Note: the PDK is modified. The flow below ran on ASAP7 with modified .lib files, in which the cells' delays, pin capacitances and power were randomly rescaled. The results are therefore not those of the original ASAP7. The other PDK files (.lef, .gds, wire RC) are unchanged.

`config.mk`:
```
export PLATFORM = asap7
export DESIGN_NAME = inst_fetch
export DESIGN_NICKNAME = d
export VERILOG_FILES = /design/src/rtl/fetch_pkg.sv /design/src/rtl/fetch_queue.sv /design/src/rtl/inst_fetch.sv
export SDC_FILE = /design/constraint.sdc
export NUM_CORES = 1
export LEC_CHECK = 0
export BUFFER_PORTS_ARGS = -buffer_cell BUFx2_ASAP7_75t_R
export CORE_MARGIN = 1.5
export CORE_UTILIZATION = 57
export CORNER = WC
export CTS_CLUSTER_SIZE = 40
export DETAILED_ROUTE_END_ITERATION = 16
export HOLD_SLACK_MARGIN = 2.0
export MAX_ROUTING_LAYER = M5
export PLACE_DENSITY = 0.87
export RECOVER_POWER = 100
export SYNTH_ARGS = -nofsm -noshare
export SYNTH_HDL_FRONTEND = slang
export SYNTH_SLANG_ARGS = --single-unit
export WC_NLDM_LIB_FILES = /design/modified/asap7sc7p5t_AO_RVT_SS_nldm_211120.lib /design/modified/asap7sc7p5t_INVBUF_RVT_SS_nldm_220122.lib /design/modified/asap7sc7p5t_OA_RVT_SS_nldm_211120.lib /design/modified/asap7sc7p5t_SIMPLE_RVT_SS_nldm_211120.lib /design/modified/asap7sc7p5t_SEQ_RVT_SS_nldm_220123.lib
```
`constraint.sdc`:
```
# times in ps, capacitances in fF
create_clock -name clk -period 1860 [get_ports clk]
set_input_delay 93 -clock clk [delete_from_list [all_inputs] [get_ports clk]]
set_output_delay 93 -clock clk [all_outputs]
set_load 2 [all_outputs]
```
`src/rtl/fetch_pkg.sv`:
```
// Shared types and helpers for the instruction-fetch front end.
package fetch_pkg;
   typedef enum logic {
      RUN  = 1'b0,
      HALT = 1'b1
   } state_t;

   localparam int QDEPTH     = 2;
   localparam int INST_BYTES = 4;

   // A fetch is legal when word aligned and inside the instruction memory.
   function automatic logic pc_legal(input logic [63:0] pc, input int unsigned depth);
      return (pc[1:0] == 2'b00) && ((pc >> 2) < 64'(depth));
   endfunction
endpackage

```
`src/rtl/fetch_queue.sv`:
```
// Two-entry in-order FIFO carrying {pc, instruction} pairs toward decode.
module fetch_queue #(
   parameter int W = 96
) (
   input  logic         clk,
   input  logic         rst,
   input  logic         i_push,
   input  logic         i_pop,
   input  logic         i_flush,
   input  logic [W-1:0] i_data,
   output logic [W-1:0] o_data,
   output logic [1:0]   o_count,
   output logic         o_empty,
   output logic         o_full
);
   import fetch_pkg::*;

   logic [W-1:0] r_mem [QDEPTH];
   logic         r_rd;
   logic         r_wr;
   logic [1:0]   r_count;

   always_ff @(posedge clk or posedge rst) begin
      if (rst) begin
         r_mem[0] <= '0;
         r_mem[1] <= '0;
         r_rd     <= 1'b0;
         r_wr     <= 1'b0;
         r_count  <= 2'd0;
      end else if (i_flush) begin
         r_rd    <= 1'b0;
         r_wr    <= 1'b0;
         r_count <= 2'd0;
      end else begin
         if (i_push) begin
            r_mem[r_wr] <= i_data;
            r_wr        <= ~r_wr;
         end
         if (i_pop)
            r_rd <= ~r_rd;
         r_count <= r_count + {1'b0, i_push} - {1'b0, i_pop};
      end
   end

   assign o_data  = r_mem[r_rd];
   assign o_count = r_count;
   assign o_empty = (r_count == 2'd0);
   assign o_full  = (r_count == 2'(QDEPTH));
endmodule

```
`src/rtl/inst_fetch.sv`:
```
// Instruction-fetch front end: PC, memory address generation, redirect and
// fault handling, feeding a two-entry queue toward decode.
module inst_fetch #(
   parameter int                width    = 32,
   parameter int                depth    = 80,
   parameter int                adr_in   = 64,
   parameter logic [adr_in-1:0] reset_pc = '0
) (
   input  logic              clk,
   input  logic              rst,
   output logic [adr_in-1:0] read_adr,
   input  logic [width-1:0]  instruction,
   input  logic              redirect_valid,
   input  logic [adr_in-1:0] redirect_pc,
   output logic              out_valid,
   input  logic              out_ready,
   output logic [width-1:0]  out_inst,
   output logic [adr_in-1:0] out_pc,
   output logic              fault
);
   import fetch_pkg::*;

   localparam int QW = adr_in + width;

   state_t            r_state;
   logic [adr_in-1:0] r_pc;
   logic              r_fault;

   logic          w_pop;
   logic          w_space;
   logic          w_legal;
   logic          w_push;
   logic [QW-1:0] w_q_out;
   logic [1:0]    w_count;
   logic          w_empty;
   logic          w_full;

   assign w_pop   = out_valid && out_ready;
   assign w_space = (w_count < 2'(QDEPTH)) || w_pop;
   assign w_legal = pc_legal(64'(r_pc), depth);
   assign w_push  = !redirect_valid && (r_state == RUN) && w_space && w_legal
                    && (!w_full || w_pop);

   fetch_queue #(.W(QW)) u_queue (
      .clk     (clk),
      .rst     (rst),
      .i_push  (w_push),
      .i_pop   (w_pop && !redirect_valid),
      .i_flush (redirect_valid),
      .i_data  ({r_pc, instruction}),
      .o_data  (w_q_out),
      .o_count (w_count),
      .o_empty (w_empty),
      .o_full  (w_full)
   );

   // Redirect dominates everything, including leaving HALT.
   always_ff @(posedge clk or posedge rst) begin
      if (rst) begin
         r_pc    <= reset_pc;
         r_fault <= 1'b0;
         r_state <= RUN;
      end else if (redirect_valid) begin
         r_pc    <= redirect_pc;
         r_fault <= 1'b0;
         r_state <= RUN;
      end else if ((r_state == RUN) && w_space) begin
         if (w_legal) begin
            r_pc <= r_pc + adr_in'(INST_BYTES);
         end else begin
            r_fault <= 1'b1;
            r_state <= HALT;
         end
      end
   end

   assign read_adr  = r_pc >> 2;
   assign out_valid = !w_empty;
   assign out_pc    = w_q_out[QW-1:width];
   assign out_inst  = w_q_out[width-1:0];
   assign fault     = r_fault;
endmodule

```
`asap7_excerpts/config.mk`:
```
# From asap7/config.mk (excerpt)
# The design's config.mk overrides what is set with ?=.
export DONT_USE_CELLS          = *x1p*_ASAP7* *xp*_ASAP7*
export DONT_USE_CELLS          += SDF* ICG*
export MIN_ROUTING_LAYER       ?= M2
export MIN_CLK_ROUTING_LAYER   ?= M4
export MAX_ROUTING_LAYER       ?= M7
```
`asap7_excerpts/tech.lef`:
```
# From asap7/lef/asap7_tech_1x_201209.lef (excerpt)
LAYER M1
  TYPE ROUTING ;
  DIRECTION VERTICAL ;
  PITCH 0.036 ;
  WIDTH 0.018 ;
END M1
LAYER M2
  TYPE ROUTING ;
  DIRECTION HORIZONTAL ;
  WIDTH 0.018 ;
  PITCH 0.045 0.036 ;
END M2
LAYER M3
  TYPE ROUTING ;
  DIRECTION VERTICAL ;
  PITCH 0.036 ;
  WIDTH 0.018 ;
END M3
LAYER M4
  TYPE ROUTING ;
  DIRECTION HORIZONTAL ;
  PITCH 0.048 ;
  WIDTH 0.024 ;
END M4
LAYER M5
  TYPE ROUTING ;
  DIRECTION VERTICAL ;
  PITCH 0.048 ;
  WIDTH 0.024 ;
END M5
LAYER M6
  TYPE ROUTING ;
  DIRECTION HORIZONTAL ;
  PITCH 0.064 ;
  WIDTH 0.032 ;
END M6
LAYER M7
  TYPE ROUTING ;
  DIRECTION VERTICAL ;
  PITCH 0.064 ;
  WIDTH 0.032 ;
  TYPE ROUTING ;
  DIRECTION VERTICAL ;
END M7
# From asap7/lef/asap7sc7p5t_28_R_1x_220121a.lef (excerpt)
SITE asap7sc7p5t
  CLASS CORE ;
  SIZE 0.054 BY 0.270 ;
END asap7sc7p5t
```
`asap7_excerpts/setRC.tcl`:
```
# From asap7/setRC.tcl (excerpt)
# kohm/um and fF/um, for estimates until the routed wires are extracted.
set_layer_rc -layer M2 -resistance 4.62311E-02 -capacitance 1.84542E-01
set_layer_rc -layer M3 -resistance 3.63251E-02 -capacitance 1.53955E-01
set_layer_rc -layer M4 -resistance 2.03083E-02 -capacitance 1.89434E-01
set_layer_rc -layer M5 -resistance 1.93005E-02 -capacitance 1.71593E-01
set_layer_rc -layer M6 -resistance 1.18619E-02 -capacitance 1.76146E-01
set_layer_rc -layer M7 -resistance 1.25311E-02 -capacitance 1.47030E-01
set_wire_rc -signal -resistance 3.23151E-02 -capacitance 1.73323E-01
set_wire_rc -clock -resistance 5.13971E-02 -capacitance 1.44549E-01
```
`asap7_excerpts/modified/cells.lib`:
```
/* modified .lib: these are not the original PDK's values */
/* Excerpt of the modified library that the flow read. Cells: for some kinds of gate, the type with
   the most total area after synthesis of the first run. It also covers part of the worst setup path
   after synthesis of the first run. Delay tables are given for some arcs of that path, cut to the
   rows and columns near its slews and loads. Where several tables fit an arc's edges, the slowest
   sets its delay; tables that set no delay on this path are left out. The other tables are samples,
   cut to their first index points. Units and nominal conditions, the same in each file, are given
   once. Other cells, attributes and tables are omitted. */
/* /design/modified/asap7sc7p5t_AO_RVT_SS_nldm_211120.lib (modified) */
library (asap7sc7p5t_AO_RVT_SS_nldm_211120) {
  delay_model : table_lookup;
  capacitive_load_unit (1,ff);
  leakage_power_unit : "1pW";
  time_unit : "1ps";
  voltage_unit : "1V";
  nom_voltage : 0.63;
  lu_table_template (delay_template_7x7_x1) {
    variable_1 : input_net_transition;
    variable_2 : total_output_net_capacitance;
  }
  power_lut_template (power_template_7x7_x1) {
    variable_1 : input_transition_time;
    variable_2 : total_output_net_capacitance;
  }
  cell (AO21x1_ASAP7_75t_R) {
    area : 0.08748;
    leakage_power () {
      value : 957.342;
    }
    pin (Y) {
      direction : output;
      function : "(A1 * A2) + (B)";
      timing () {
        related_pin : "A2";
        timing_sense : positive_unate;
        timing_type : combinational;
        cell_rise (delay_template_7x7_x1) {
          index_1 ("10, 20");
          index_2 ("0.72, 1.44");
          values ( \
            "22.8347, 27.4271", \
            "25.7176, 30.3003" \
          );
        }
      }
      internal_power () {
        related_pin : "B";
        when : "(!A1 * !A2)";
        rise_power (power_template_7x7_x1) {
          index_1 ("5, 10, 20");
          index_2 ("0.72, 1.44, 2.88");
          values ( \
            "0.0908241, 0.0938036, 0.0960806", \
            "0.0881933, 0.091288, 0.0937802", \
            "0.0833561, 0.0860944, 0.0891949" \
          );
        }
      }
    }
    pin (A1) {
      direction : input;
      capacitance : 0.463055;
      rise_capacitance : 0.463055;
      fall_capacitance : 0.456354;
    }
    pin (A2) {
      direction : input;
      capacitance : 0.475427;
      rise_capacitance : 0.475213;
      fall_capacitance : 0.475427;
    }
    pin (B) {
      direction : input;
      capacitance : 0.476227;
      rise_capacitance : 0.472807;
      fall_capacitance : 0.476227;
    }
  }
}
/* /design/modified/asap7sc7p5t_INVBUF_RVT_SS_nldm_220122.lib (modified) */
library (asap7sc7p5t_INVBUF_RVT_SS_nldm_211120) {
  lu_table_template (delay_template_7x7_x1) {
    variable_1 : input_net_transition;
    variable_2 : total_output_net_capacitance;
  }
  cell (BUFx2_ASAP7_75t_R) {
    area : 0.0729;
    leakage_power () {
      value : 961.809;
    }
    pin (Y) {
      direction : output;
      function : "A";
      timing () {
        related_pin : "A";
        timing_sense : positive_unate;
        timing_type : combinational;
        cell_fall (delay_template_7x7_x1) {
          index_1 ("5, 10");
          index_2 ("2.88, 5.76");
          values ( \
            "24.8997, 30.9824", \
            "26.1603, 32.2516" \
          );
        }
      }
    }
    pin (A) {
      direction : input;
      capacitance : 0.39507;
      rise_capacitance : 0.39507;
      fall_capacitance : 0.394973;
    }
  }
  cell (INVx1_ASAP7_75t_R) {
    area : 0.04374;
    leakage_power () {
      value : 643.514;
    }
    pin (Y) {
      direction : output;
      function : "!A";
    }
    pin (A) {
      direction : input;
      capacitance : 0.491951;
      rise_capacitance : 0.491951;
      fall_capacitance : 0.491395;
    }
  }
  cell (INVx3_ASAP7_75t_R) {
    area : 0.0729;
    pin (Y) {
      direction : output;
      function : "!A";
      timing () {
        related_pin : "A";
        timing_sense : negative_unate;
        timing_type : combinational;
        cell_rise (delay_template_7x7_x1) {
          index_1 ("10, 20");
          index_2 ("2.88, 5.76");
          values ( \
            "14.4593, 21.5658", \
            "18.6436, 25.5963" \
          );
        }
      }
    }
    pin (A) {
      direction : input;
      capacitance : 1.39584;
      rise_capacitance : 1.39584;
      fall_capacitance : 1.39383;
    }
  }
}
/* /design/modified/asap7sc7p5t_OA_RVT_SS_nldm_211120.lib (modified) */
library (asap7sc7p5t_OA_RVT_SS_nldm_211120) {
  lu_table_template (delay_template_7x7_x1) {
    variable_1 : input_net_transition;
    variable_2 : total_output_net_capacitance;
  }
  power_lut_template (power_template_7x7_x1) {
    variable_1 : input_transition_time;
    variable_2 : total_output_net_capacitance;
  }
  cell (OA21x2_ASAP7_75t_R) {
    area : 0.10206;
    leakage_power () {
      value : 1771.93;
    }
    pin (Y) {
      direction : output;
      function : "(A1 * B) + (A2 * B)";
      timing () {
        related_pin : "B";
        timing_sense : positive_unate;
        timing_type : combinational;
        when : "(A1 * !A2)";
        cell_rise (delay_template_7x7_x1) {
          index_1 ("5, 10, 20");
          index_2 ("1.44, 2.88, 5.76");
          values ( \
            "28.5511, 33.841, 43.0613", \
            "29.7892, 35.0515, 44.2705", \
            "32.0666, 37.3389, 46.5607" \
          );
        }
      }
      internal_power () {
        related_pin : "B";
        when : "(!A1 * A2)";
        rise_power (power_template_7x7_x1) {
          index_1 ("5, 10");
          index_2 ("1.44, 2.88, 5.76");
          values ( \
            "0.210611, 0.219863, 0.228483", \
            "0.207664, 0.21659, 0.225358" \
          );
        }
      }
    }
    pin (A1) {
      direction : input;
      capacitance : 0.430924;
      rise_capacitance : 0.426998;
      fall_capacitance : 0.430924;
    }
    pin (A2) {
      direction : input;
      capacitance : 0.456056;
      rise_capacitance : 0.456056;
      fall_capacitance : 0.455402;
    }
    pin (B) {
      direction : input;
      capacitance : 0.446551;
      rise_capacitance : 0.446551;
      fall_capacitance : 0.441459;
    }
  }
}
/* /design/modified/asap7sc7p5t_SIMPLE_RVT_SS_nldm_211120.lib (modified) */
library (asap7sc7p5t_SIMPLE_RVT_SS_nldm_211120) {
  lu_table_template (delay_template_7x7_x1) {
    variable_1 : input_net_transition;
    variable_2 : total_output_net_capacitance;
  }
  cell (AND2x4_ASAP7_75t_R) {
    area : 0.1458;
    leakage_power () {
      value : 3613.54;
    }
    pin (Y) {
      direction : output;
      function : "(A * B)";
    }
    pin (A) {
      direction : input;
      capacitance : 0.743194;
      rise_capacitance : 0.743194;
      fall_capacitance : 0.727947;
    }
    pin (B) {
      direction : input;
      capacitance : 0.713601;
      rise_capacitance : 0.713181;
      fall_capacitance : 0.713601;
    }
  }
  cell (AND3x2_ASAP7_75t_R) {
    area : 0.10206;
    pin (Y) {
      direction : output;
      function : "(A * B * C)";
      timing () {
        related_pin : "B";
        timing_sense : positive_unate;
        timing_type : combinational;
        cell_rise (delay_template_7x7_x1) {
          index_1 ("10, 20, 40");
          index_2 ("2.88, 5.76, 11.52");
          values ( \
            "45.1386, 55.4263, 73.7118", \
            "47.381, 57.6631, 75.9406", \
            "51.8493, 62.0948, 80.354" \
          );
        }
      }
    }
    pin (A) {
      direction : input;
      capacitance : 0.427493;
      rise_capacitance : 0.427359;
      fall_capacitance : 0.427493;
    }
    pin (B) {
      direction : input;
      capacitance : 0.397396;
      rise_capacitance : 0.397396;
      fall_capacitance : 0.389971;
    }
    pin (C) {
      direction : input;
      capacitance : 0.422933;
      rise_capacitance : 0.422933;
      fall_capacitance : 0.414675;
    }
  }
  cell (NAND2x1_ASAP7_75t_R) {
    area : 0.08748;
    leakage_power () {
      value : 520.149;
    }
    pin (Y) {
      direction : output;
      function : "(!A) + (!B)";
      timing () {
        related_pin : "A";
        timing_sense : negative_unate;
        timing_type : combinational;
        cell_rise (delay_template_7x7_x1) {
          index_1 ("5, 10");
          index_2 ("0.72, 1.44");
          values ( \
            "15.5491, 20.4795", \
            "17.257, 22.2298" \
          );
        }
      }
    }
    pin (A) {
      direction : input;
      capacitance : 0.776915;
      rise_capacitance : 0.776915;
      fall_capacitance : 0.749633;
    }
    pin (B) {
      direction : input;
      capacitance : 0.776533;
      rise_capacitance : 0.776456;
      fall_capacitance : 0.776533;
    }
  }
  cell (NOR2x1_ASAP7_75t_R) {
    area : 0.08748;
    leakage_power () {
      value : 1379.58;
    }
    pin (Y) {
      direction : output;
      function : "(!A * !B)";
      timing () {
        related_pin : "A";
        timing_sense : negative_unate;
        timing_type : combinational;
        cell_rise (delay_template_7x7_x1) {
          index_1 ("5, 10, 20");
          index_2 ("0.72, 1.44");
          values ( \
            "15.6181, 20.8262", \
            "17.446, 22.6928", \
            "20.6105, 25.8964" \
          );
        }
      }
    }
    pin (A) {
      direction : input;
      capacitance : 0.676948;
      rise_capacitance : 0.657426;
      fall_capacitance : 0.676948;
    }
    pin (B) {
      direction : input;
      capacitance : 0.688071;
      rise_capacitance : 0.688071;
      fall_capacitance : 0.68683;
    }
  }
  cell (OR3x1_ASAP7_75t_R) {
    area : 0.08748;
    leakage_power () {
      value : 1081.57;
    }
    pin (Y) {
      direction : output;
      function : "(A) + (B) + (C)";
      timing () {
        related_pin : "A";
        timing_sense : positive_unate;
        timing_type : combinational;
        cell_rise (delay_template_7x7_x1) {
          index_1 ("5, 10");
          index_2 ("0.72, 1.44");
          values ( \
            "15.2081, 19.0609", \
            "16.5868, 20.4586" \
          );
        }
      }
    }
    pin (A) {
      direction : input;
      capacitance : 0.587622;
      rise_capacitance : 0.587622;
      fall_capacitance : 0.58683;
    }
    pin (B) {
      direction : input;
      capacitance : 0.546666;
      rise_capacitance : 0.539611;
      fall_capacitance : 0.546666;
    }
    pin (C) {
      direction : input;
      capacitance : 0.547224;
      rise_capacitance : 0.537664;
      fall_capacitance : 0.547224;
    }
  }
  cell (TIEHIx1_ASAP7_75t_R) {
    area : 0.04374;
    leakage_power () {
      value : 0.654542;
    }
    pin (H) {
      direction : output;
      function : "1";
    }
  }
  cell (XNOR2x2_ASAP7_75t_R) {
    area : 0.16038;
    leakage_power () {
      value : 2361.57;
    }
    pin (Y) {
      direction : output;
      function : "(A * B) + (!A * !B)";
      timing () {
        related_pin : "A";
        timing_sense : positive_unate;
        timing_type : combinational;
        when : "B";
        cell_rise (delay_template_7x7_x1) {
          index_1 ("5, 10");
          index_2 ("1.44, 2.88, 5.76");
          values ( \
            "27.7143, 32.829, 41.6662", \
            "28.8644, 33.9809, 42.8191" \
          );
        }
      }
    }
    pin (A) {
      direction : input;
      capacitance : 0.730775;
      rise_capacitance : 0.730115;
      fall_capacitance : 0.730775;
    }
    pin (B) {
      direction : input;
      capacitance : 0.695621;
      rise_capacitance : 0.695621;
      fall_capacitance : 0.626655;
    }
  }
}
/* /design/modified/asap7sc7p5t_SEQ_RVT_SS_nldm_220123.lib (modified) */
library (asap7sc7p5t_SEQ_RVT_SS_nldm_220123) {
  lu_table_template (delay_template_7x7) {
    variable_1 : input_net_transition;
    variable_2 : total_output_net_capacitance;
  }
  power_lut_template (passive_power_template_7x1) {
    variable_1 : input_transition_time;
  }
  cell (DFFASRHQNx1_ASAP7_75t_R) {
    area : 0.37908;
    leakage_power () {
      value : 4084.48;
    }
    pin (QN) {
      direction : output;
      function : "IQN";
      timing () {
        related_pin : "CLK";
        timing_sense : non_unate;
        timing_type : rising_edge;
        cell_rise (delay_template_7x7) {
          index_1 ("5, 10");
          index_2 ("0.72, 1.44");
          values ( \
            "68.6241, 76.0231", \
            "70.3003, 77.7127" \
          );
        }
      }
    }
    pin (CLK) {
      direction : input;
      capacitance : 0.468701;
      rise_capacitance : 0.468701;
      fall_capacitance : 0.468068;
      internal_power () {
        when : "(!D * !RESETN * !SETN * !QN)";
        rise_power (passive_power_template_7x1) {
          index_1 ("5, 10");
          values ( \
            "0.248354, 0.246514" \
          );
        }
      }
    }
    pin (D) {
      direction : input;
      capacitance : 0.570036;
      rise_capacitance : 0.570036;
      fall_capacitance : 0.563428;
    }
    pin (RESETN) {
      direction : input;
      capacitance : 0.760347;
      rise_capacitance : 0.760347;
      fall_capacitance : 0.757151;
    }
    pin (SETN) {
      direction : input;
      capacitance : 1.10852;
      rise_capacitance : 1.10852;
      fall_capacitance : 1.10797;
    }
    ff (IQN,IQNN) {
      clear : "!SETN";
      clocked_on : "CLK";
      next_state : "!D";
      preset : "!RESETN";
    }
  }
}
```
# results with the modified .lib
# After elaboration in Yosys (flattened, before gate mapping)

Index checks and enable logic that the tools add are counted.
W data, S select, Z words.

$lt $le $gt $ge: 5
Equal/unequal tests: 2
Add/subtract/negate cells: 3
Mux-type cells: 17
Bitwise gates (word level): 6
Reductions and logical operators: 23

Operators by type and width:

| cell                    | number |
|---|---|
| $mux W96                | 4 |
| $bwmux W192             | 1 |
| $mux W64                | 3 |
| $demux W96 S1           | 1 |
| $add A64 B3 Y64 const B | 1 |
| $lt A62 B7 Y1 const B   | 1 |
| $logic_and A1 B1 Y1     | 9 |
| $reduce_bool A2 Y1      | 4 |
| $mux W1                 | 7 |
| $reduce_and A2 Y1       | 3 |
| $ge A2 B2 Y1 const B    | 2 |
| $logic_not A2 Y1        | 2 |
| $not A1 Y1              | 4 |
| $not A1 Y2              | 2 |
| $logic_not A1 Y1        | 3 |
| $add A2 B1 Y2           | 1 |
| $eq A2 B2 Y1 const B    | 1 |
| $logic_or A1 B1 Y1      | 2 |
| $lt A2 B1 Y1 const B    | 1 |
| $lt A2 B2 Y1 const B    | 1 |
| $mux W2                 | 1 |
| $ne A2 B2 Y1 const B    | 1 |
| $sub A2 B1 Y2           | 1 |

Output and inout bits: 162
Flip-flop bits (word level): 261
Bits of input ports: 100
Word-level logic and storage cells: 63

# Longest topological paths before layout

Gate-level depths: netlist of the first run.

Depth after elaboration: 10
Gate-level depth with buffers: 9
Depth with buffers taken out: 5

# By module

Synthesis of the first run repeated with hierarchy kept, for this count alone.

Cell total of the unflattened synthesis: 1385
Area total of the unflattened synthesis: 197.384 sq um

By module, submodules not included:

| module      | cells an instance | seq. area each (sq um) | area an instance (sq um) | instances |
|---|---|---|---|---|
| fetch_queue | 956               | 74.300                 | 143.613                  | 1 |
| inst_fetch  | 429               | 24.640                 | 53.771                   | 1 |

# Least setup slack after synthesis of the first run

No wires, ideal clock.

Path type: in2reg
Start: input port redirect_valid
End: register u_queue.r_mem[96] (netlist bit)
Setup time: 30.7 ps
Buffers on the path: 4
Slack: 1475.2 ps
Cell stages on the path: 9
Data required time: 1829.3 ps
Arrival time: 354.2 ps
Cells stage by stage: BUFx2 -> INVx3 -> OA211x2 -> BUFx2 -> AND3x2 -> BUFx6f -> BUFx4f -> AO21x1 -> OA21x2

Cells in the longest elaborated chain, start to end: 6
Elaborated cells on any way between the ends: 7
Classes of those cells: bitwise: 1; reduce/logical: 6

RTL lines:

| item                              | RTL line          | RTL |
|---|---|---|
| start: declaration                | inst_fetch.sv:13  | `input logic redirect_valid,` |
| $logic_not A1 Y1                  | inst_fetch.sv:41  | `assign w_push = !redirect_valid && (r_state == RUN) && w_space && w_legal` |
| $logic_and A1 B1 Y1 (3 in series) | inst_fetch.sv:41  |  |
| $logic_and A1 B1 Y1               | inst_fetch.sv:42  | `&& (!w_full \|\| w_pop);` |
| $reduce_and A2 Y1 (no line) *     | n/a               |  |
| end signal: indexed assignment    | fetch_queue.sv:36 | `r_mem[r_wr] <= i_data;` |
| end: declaration                  | fetch_queue.sv:18 | `logic [W-1:0] r_mem [QDEPTH];` |

Mark *: on every way between the ends. The rest lies on a longest branch, timed or not.
A chain may end at the register's enable or synchronous reset.

# Worst setup path in the final report of the first run

Start: input port redirect_valid
End: register u_queue.r_mem[33] (netlist bit)

Same word-level chain as after synthesis.

# Cells and area after synthesis of the first run, for the excerpt's cell types

Cells by type:

| cell             | number | total area (sq um) |
|---|---|---|
| DFFASRHQNx1      | 261    | 98.940 |
| OA21x2           | 162    | 16.534 |
| AO21x1           | 126    | 11.022 |
| NAND2x1          | 104    | 9.098 |
| BUFx2            | 124    | 9.040 |
| NOR2x1           | 100    | 8.748 |
| INVx1            | 196    | 8.573 |
| AND2x4           | 41     | 5.978 |
| OR3x1            | 4      | 0.350 |
| AND3x2           | 2      | 0.204 |
| XNOR2x2          | 1      | 0.160 |
| INVx3            | 1      | 0.073 |
| TIEHIx1          | 1      | 0.044 |
| other types (24) | 164    | 18.721 |
| total            | 1287   | 187.484 |

# Slew, load and delay along the worst setup path after synthesis of the first run

No wires, ideal clock.

Path type: in2reg
Input arrival: 93.0 ps

Arc by arc:

| cell    | arc   | transitions | input slew (ps) | load capacitance (fF) | cell delay (ps) | arrival at the output (ps) |
|---|---|---|---|---|---|---|
| BUFx2   | A->Y  | fall->fall  | 0.0             | 3.67                  | 25.3            | 118.3 |
| INVx3   | A->Y  | fall->rise  | 19.7            | 3.38                  | 19.7            | 138.1 |
| OA211x2 | B->Y  | rise->rise  | 24.1            | 0.40                  | 35.7            | 173.7 |
| BUFx2   | A->Y  | rise->rise  | 14.9            | 4.01                  | 28.6            | 202.4 |
| AND3x2  | B->Y  | rise->rise  | 26.4            | 3.98                  | 52.7            | 255.1 |
| BUFx6f  | A->Y  | rise->rise  | 37.6            | 5.02                  | 26.7            | 281.8 |
| BUFx4f  | A->Y  | rise->rise  | 14.5            | 4.21                  | 22.4            | 304.2 |
| AO21x1  | A2->Y | rise->rise  | 16.2            | 0.45                  | 22.9            | 327.1 |
| OA21x2  | B->Y  | rise->rise  | 12.1            | 0.57                  | 27.1            | 354.2 |

Arrival time: 354.2 ps
Data required time: 1829.3 ps
Slack: 1475.2 ps

# results with the modified .lib
==> flow_summary.toml, run 1 <==
[power]
vdd_ir_drop_max_uv = 631
total_power_uw = 291
p_leak_nw = 1800
powerDensity_nw_per_um2 = 1350

[grt]
first_global_vias = 11400
grt.overflow.total = 0
grt_max_degree = 135
grt_pass1_wl_um = 5850
track_usage = 0.129

[drt]
viasPerCell = 6.52
drtPass1Iterations = 4
route.detailed.drc = 0
dr.first_iter.drc_count = 369
ant_nets = 0
routed_wl_um = 3720
vias = 12200
wire_per_inst_um = 1.99

[setup_path]
reg2reg_from = "r_pc[38]$_DFFE_PP0P_"
crit_chain = "BUFx2, INVx1, OA211x2, AND3x1, NAND2x1, BUFx2, AND2x2"
crit_type = "in2reg"
cp_max_fo = 65
cp_num_buf_inv = 3
crit_path_start_kind = "input port"
endpoint = "u_queue.r_mem[33]$_DFFE_PP0P_"
crit_start = "redirect_valid"
arrival_ps = 1043
cp_slowest_cell = "NAND2x1"
cpPeakStageDelay_ps = 254
worstRegToRegCells = 6
cp.required_ps = 1923
path_common_cell = "BUFx2"
ff2ff_setup_slack_ps = 961
path_depth = 7
r2r_end = "u_queue.r_mem[33]$_DFFE_PP0P_"
end_kind = "flop"
path_delay_family = "simple AND/OR/NAND/NOR gates"

[sta]
finalCriticalPeriod_ps = 981
finalSetupTns_ps = 0
setup_violations = 0
relSlewSlack = -1.21
finClkSkew_ps = 8.44
drv_slew = 651
rsz0062_at_grt = "no"
worstMarginPinSlew_ps = 706
final-hold-violation-count = 0
max_freq_mhz = 1020
min_period_over_period = 0.527

[clock_tree]
cts.sinks = 261
clk_latency_ps = 99
cts_tree = "done"
h-tree-depth = 2
cts_made_buffers = 41
cts_resized = 0
cts-root-buf = "BUFx4"
cts_hold_buf = 0
postCtsSetupBuffers = 0
path_clk_slew_ps = 15
cts_buffer_depth = 3

[synth]
ys.flop_type = "DFFASRHQNx1"
avgSynthCellArea_um2 = 0.146
synth_area_um2 = 187
yosys_warnings = 1
synth_cell_types = 37
async_flop_share = 1.00
yosysSeqAreaShare = 0.528
ys_ff_latch = 261
post_synth_inst_count = 1287

[floorplan]
die_x_um = 21.1
io_pins = 262
initial_core_util = 0.582
core-area_um2 = 322
die_area_um2 = 447
rows = 66
die_h_um = 21.1

[hold_path]
hp-class = "in2reg"
hp-start = "redirect_pc[24]"

[layout]
area_delta_synth_final_pct = 15.3
multi_input_area_um2 = 64.8
layout_commonest_cell = "BUFx2"
diodes = 0
fin_nets = 1810
seq_area_um2 = 98.9
fillers = 1610
final_cell_mix = "269 x BUFx2, 261 x DFFASRHQNx1, 261 x TIEHIx1"
drive_gt1_frac = 0.344
final_cell_area_um2 = 216

[placed_design]
portBuffers = 259
dpl-instance-area_um2 = 210
hpwl_um = 2660
gp_congestion = 0.613

[run_status]
outcome = "complete, but fails checks"
violations = "max-capacitance violations, max-slew violations"

[flow_run]
cap_violations = 1
==> cells in the mapped netlist, types with 17 or more instances <==
cell | instances | area share
AND2x2 | 26 | 0.012
AND2x4 | 41 | 0.032
AND3x1 | 17 | 0.0079
AND4x1 | 23 | 0.013
AO21x1 | 126 | 0.059
BUFx2 | 124 | 0.048
DFFASRHQNx1 | 261 | 0.53
INVx1 | 196 | 0.046
NAND2x1 | 104 | 0.049
NOR2x1 | 100 | 0.047
NOR2x2 | 20 | 0.016
OA21x2 | 162 | 0.088
==> cells by family after synthesis <==
logic type | Yosys count | share of synthesized area
AO/OA/AOI/OAI | 319 | 0.168
XOR/XNOR | 1 | 0.000855
buffers and inverters | 348 | 0.113
flip-flops | 261 | 0.528
other | 2 | 0.000467
AND/OR/NAND/NOR | 356 | 0.190
==> metal layers <==
layer,GRT usage,up-vias,wire length [µm]
M1,-,4558,-
M2,0.219,6532,1260
M3,0.195,887,1790
M4,0.0370,188,458
M5,0.0359,0,212
M6,-,0,0
M7,-,-,0
==> flip-flops by register name, summed over array words and instances (netlist names) <==
name	cells
r_pc	64
u_queue.r_rd	1
u_queue.r_mem	192
u_queue.o_count	2
fault	1
u_queue.r_wr	1
==> metrics by stage <==
| stage | hold WS (ps) | instances | util | worst slack (ps) |
|---|---|---|---|---|
| finish | 16.5 | 1865 | 0.671 | 879 |
| global route | 8.87 | 1865 | 0.671 | 836 |
| floorplan | 70.4 | 1548 | - | 222 |
| CTS | 13.5 | 1865 | 0.679 | 1188 |
| global placement | 73.3 | 1799 | 0.652 | 1109 |
| detailed placement | 74.1 | 1799 | 0.652 | 1100 |
==> power by group <==
| group | switching [mW] | total [mW] | internal (mW) |
|---|---|---|---|
| Clock | 0.0463 | 0.150 | 0.104 |
| Combinational | 0.0134 | 0.0273 | 0.0128 |
| Sequential | 0.00329 | 0.113 | 0.109 |
==> cell type report <==
| class | count | share of cell area |
|---|---|---|
| Sequential cell | 261 | 0.458 |
| Tap cell | 132 | 0.0178 |
| Clock inverter | 8 | 0.00250 |
| Multi-Input combinational cell | 676 | 0.300 |
| Clock buffer | 58 | 0.0384 |
| Tie cell | 263 | 0.0532 |
| Timing Repair Buffer | 269 | 0.0907 |
| Inverter | 198 | 0.0401 |
==> worst min-delay path by stage <==
stage | to | cells past startpoint
2_1_floorplan | u_queue.r_mem[39]$_DFFE_PP0P_ | 1
5_1_grt | r_pc[63]$_DFFE_PP0P_ | 2
6_report | r_pc[24]$_DFFE_PP0P_ | 2
3_5_place_dp | u_queue.r_mem[37]$_DFFE_PP0P_ | 1
4_1_cts | r_pc[44]$_DFFE_PP0P_ | 2
3_3_place_gp | u_queue.r_mem[35]$_DFFE_PP0P_ | 1
Note: power is estimated with default switching activity, not from simulation.
==> inputs of run 2 (changes only) <==
==> constraint.sdc (replaced) <==
# times in ps, capacitances in fF
create_clock -name clk -period 970 [get_ports clk]
set_input_delay 48.5 -clock clk [delete_from_list [all_inputs] [get_ports clk]]
set_output_delay 48.5 -clock clk [all_outputs]
set_load 2 [all_outputs]
# results with the modified .lib
==> flow_summary.toml, run 2 (synthesis results as in run 1) <==
[layout]
top_register = "u_queue.r_mem"
largest_reg_flops = 192
drive_gt1_frac = 0.402
fin_nets = 1995
area_delta_synth_final_pct = 22.5
multi_input_area_um2 = 64.2
seq_area_um2 = 98.9
final_cell_area_um2 = 230
fillers = 1439
diodes = 0
final_cell_mix = "453 x BUFx2, 261 x DFFASRHQNx1, 261 x TIEHIx1"
layout_commonest_cell = "BUFx2"

[clock_tree]
clk_latency_ps = 102
cts_resized = 0
cts_buffer_depth = 3
cts.sinks = 261
h-tree-depth = 2
cts_tree = "done"
path_clk_slew_ps = 17
cts_made_buffers = 41
cts-root-buf = "BUFx4"

[power]
clkPwrFrac = 0.510
powerDensity_nw_per_um2 = 2520
netSwitchingPower_uw = 130
internal-power_uw = 447
seq_power_share = 0.375
combPwrFrac = 0.115
total_power_uw = 579
sw_frac_of_total = 0.224
p_leak_nw = 1890
vdd_ir_drop_max_uv = 1010

[grt]
track_usage = 0.144
grt_max_degree = 141
first_global_vias = 12700
grt_pass1_wl_um = 6570
grt.overflow.total = 0

[floorplan]
die_x_um = 21.1
io_pins = 262
die_area_um2 = 447
die_h_um = 21.1
core-area_um2 = 322
rows = 66
initial_core_util = 0.582

[sta]
finClkSkew_ps = 10.5
max_freq_mhz = 1300
finalSetupTns_ps = 0
final-hold-violation-count = 0
drv_slew = 461
min_period_over_period = 0.793
rsz0062_at_grt = "no"
hold-worst-slack_ps = 9.60
worstMarginPinSlew_ps = 645
finalCriticalPeriod_ps = 769
relSlewSlack = -1.02
setup_violations = 0

[placed_design]
portBuffers = 259
gp_congestion = 0.619
dpl-instance-area_um2 = 210
hpwl_um = 2630

[run_status]
outcome = "complete, but fails checks"
violations = "max-capacitance violations, max-slew violations"

[drt]
m2Wirelength_um = 1330
dr_wl_m4_um = 534
ant_nets = 0
viasPerCell = 6.55
wl_m3_um = 2100
vias = 13500
routed_wl_um = 4170
drtPass1Iterations = 4
wire_per_inst_um = 2.03
dr.first_iter.drc_count = 358
route.detailed.drc = 0

[setup_path]
end_kind = "flop"
crit_path_start_kind = "flop"
cp.required_ps = 1034
crit_type = "reg2reg"
arrival_ps = 833
cp_max_fo = 91

[hold_path]
hp-class = "in2reg"

[flow_run]
cap_violations = 1
-- run 2: timing repair --
action	in CTS	in global routing
endpoints found under the setup margin	0	0
setup buffers	0	0
endpoints found under the hold margin	127	1
hold buffers	184	1
-- run 2: power groups by stage --
stage	combinational [mW]	clock [mW]	sequential (mW)
after CTS	0.0649	0.295	0.216
after detailed placement	0.0512	0	0.220
after floorplan	0.0416	0	0.219
after global routing	0.0697	0.305	0.217
after global placement	0.0509	0	0.219
final	0.0667	0.295	0.217
-- run 2: critical path, cell delays in order, from the launching register on --
cell         delay, ps
DFFASRHQNx1        111
AO21x1              45
AND5x1              34
AND4x1              20
BUFx2              100
NAND2x1            314
OA21x2              93
-- run 2: metrics by stage --
step                setup slack (ps)  utilization  instances
floorplan                        161            -       1548
global placement                 349        0.653       1799
detailed placement               347        0.653       1799
CTS                              359        0.723       2055
global route                     168        0.712       2056
finish                           201        0.712       2056
-- run 2: layout make-up --
cell class              count  area share
tie cells                 263      0.0501
inverters                 198      0.0382
flip-flops and latches    261       0.431
well taps                 132      0.0168
clock buffers              57      0.0358
clock inverters            15     0.00457
multi-input cells         676       0.279
repair buffers            454       0.144
-- run 2: layer usage --
layer  up-vias  track usage  share of wire
M1        4934            -              -
M3        1104        0.229           0.50
M7           -            -              0
M2        7212        0.242           0.32
M4         210       0.0358           0.13
M5           0       0.0347          0.047
M6           0            -              0
-- run 2: worst paths after layout --
check	startpoint	end	slack, ps	cells past startpoint
setup / recovery	r_pc[6]$_DFFE_PP0P_	u_queue.r_mem[119]$_DFFE_PP0P_	201	6
hold / removal	redirect_pc[47]	r_pc[47]$_DFFE_PP0P_	10	4
setup reg to reg	r_pc[6]$_DFFE_PP0P_	u_queue.r_mem[119]$_DFFE_PP0P_	201	6
hold reg to reg	u_queue.r_mem[34]$_DFFE_PP0P_	u_queue.r_mem[34]$_DFFE_PP0P_	73	1
max in group asynchronous	rst	u_queue.r_mem[155]$_DFFE_PP0P_	603	3
min in group asynchronous	rst	u_queue.r_mem[92]$_DFFE_PP0P_	11	2
==> inputs of run 3 (changes only) <==
==> constraint.sdc (replaced) <==
# times in ps, capacitances in fF
create_clock -name clk -period 710 [get_ports clk]
set_input_delay 35.5 -clock clk [delete_from_list [all_inputs] [get_ports clk]]
set_output_delay 35.5 -clock clk [all_outputs]
set_load 2 [all_outputs]
# results with the modified .lib
==> flow_summary.toml, run 3 (synthesis results as in run 1) <==
[run_status]
outcome = "complete, but fails checks"
violations = "max-slew violations"

[sta]
fin_ws_ps = 96.6
finClkSkew_ps = 9.94
setup_violations = 0
hold-worst-slack_ps = 7.56
relSlewSlack = -1.09
drv_slew = 593
min_period_over_period = 0.864
worstMarginPinSlew_ps = 669
rsz0062_at_grt = "no"
final-hold-violation-count = 0
finalCriticalPeriod_ps = 613
max_freq_mhz = 1630
finalSetupTns_ps = 0

[setup_path]
cp_num_buf_inv = 2
crit_chain = "AND4x1, AND5x1, AND4x1, BUFx2, AND2x2, BUFx6f, NOR2x1"
end_kind = "flop"
crit_path_start_kind = "flop"
crit_type = "reg2reg"
cp_slowest_cell = "AND2x2"
path_common_cell = "AND4x1"
cpPeakStageDelay_ps = 129
cp.required_ps = 794
arrival_ps = 698
cp_max_fo = 39
path_delay_family = "simple AND/OR/NAND/NOR gates"

[drt]
routed_wl_um = 4540
drtPass1Iterations = 4
dr_wl_m4_um = 637
wl_m3_um = 2310
route.detailed.drc = 0
vias = 14300
viasPerCell = 6.70
m2Wirelength_um = 1360
dr.first_iter.drc_count = 484
wire_per_inst_um = 2.13
ant_nets = 0

[hold_path]
hp-class = "in2reg"

[flow_run]
cap_violations = 0

[power]
powerDensity_nw_per_um2 = 3420
p_leak_nw = 1940
vdd_ir_drop_max_uv = 1440

[placed_design]
portBuffers = 259
dpl-instance-area_um2 = 211
place_ws_ps = 191
gp_congestion = 0.633
hpwl_um = 2620

[clock_tree]
h-tree-depth = 2
cts.sinks = 261
cts_buffer_depth = 3
cts_tree = "done"
clk_latency_ps = 101
cts_made_buffers = 41
cts-root-buf = "BUFx4"
path_clk_slew_ps = 16
cts_resized = 0

[layout]
area_delta_synth_final_pct = 25.8
fillers = 1359
final_cell_area_um2 = 236
fin_nets = 2073
largest_reg_flops = 192
fin_util = 0.732
top_register = "u_queue.r_mem"
diodes = 0
final_cell_mix = "528 x BUFx2, 261 x DFFASRHQNx1, 261 x TIEHIx1"
layout_commonest_cell = "BUFx2"
drive_gt1_frac = 0.433

[grt]
grt_max_degree = 132
grt_pass1_wl_um = 6990
grt.overflow.total = 0
first_global_vias = 13200
track_usage = 0.154

[floorplan]
initial_core_util = 0.582
die_area_um2 = 447
io_pins = 262
rows = 66
die_x_um = 21.1
core-area_um2 = 322
die_h_um = 21.1
run 3: report_power, final:
group | internal (mW) | switching, mW
registers | 0.287 | 0.00958
logic | 0.0604 | 0.0436
clock network | 0.276 | 0.128
total | 0.623 | 0.181
run 3: final cells by class:
cell class                      count  area, µm²  share of cell area
Inverter                          198       8.70              0.0369
Timing Repair Buffer              532       39.0               0.165
Multi-Input combinational cell    676       64.7               0.274
Sequential cell                   261       98.9               0.420
Clock buffer                       55       8.21              0.0348
Clock inverter                     15      0.977             0.00414
Tie cell                          263       11.5              0.0488
Tap cell                          132       3.85              0.0163
run 3: final timing paths:
path	from	to	slack, ps	depth (start not counted)
worst max-delay path	r_pc[23]$_DFFE_PP0P_	u_queue.r_mem[164]$_DFFE_PP0P_	97	7
worst min-delay path	instruction[19]	u_queue.r_mem[19]$_DFFE_PP0P_	8	4
worst max register to register	r_pc[23]$_DFFE_PP0P_	u_queue.r_mem[164]$_DFFE_PP0P_	97	7
worst min register to register	u_queue.r_mem[40]$_DFFE_PP0P_	u_queue.r_mem[40]$_DFFE_PP0P_	73	1
max in group asynchronous	rst	u_queue.r_mem[110]$_DFFE_PP0P_	149	5
min in group asynchronous	rst	r_pc[62]$_DFFE_PP0P_	129	4
run 3: through the flow:
step | instances | total power, mW
2_1_floorplan | 1548 | 0.355
3_3_place_gp | 1800 | 0.369
3_5_place_dp | 1800 | 0.370
4_1_cts | 2117 | 0.797
5_1_grt | 2132 | 0.823
6_report | 2132 | 0.806
run 3: worst reg2reg max path, stage by stage, from the launching register on:
cell	delay (ps)
DFFASRHQNx1	96
AND4x1	48
AND5x1	61
AND4x1	56
BUFx2	79
AND2x2	133
BUFx6f	72
NOR2x1	52
run 3: routing by layer:
metal / up-vias / part of all wire / global-route usage
M1: 5088 / - / -
M2: 7551 / 0.30 / 0.249
M3: 1370 / 0.51 / 0.247
M4: 268 / 0.14 / 0.0458
M5: 0 / 0.051 / 0.0381
M6: 0 / 0 / -
M7: - / 0 / -
run 3: repair_timing:
action | in CTS | in global routing
hold buffers | 247 | 15
hold endpoints to repair | 206 | 24
setup buffers | 0 | 0
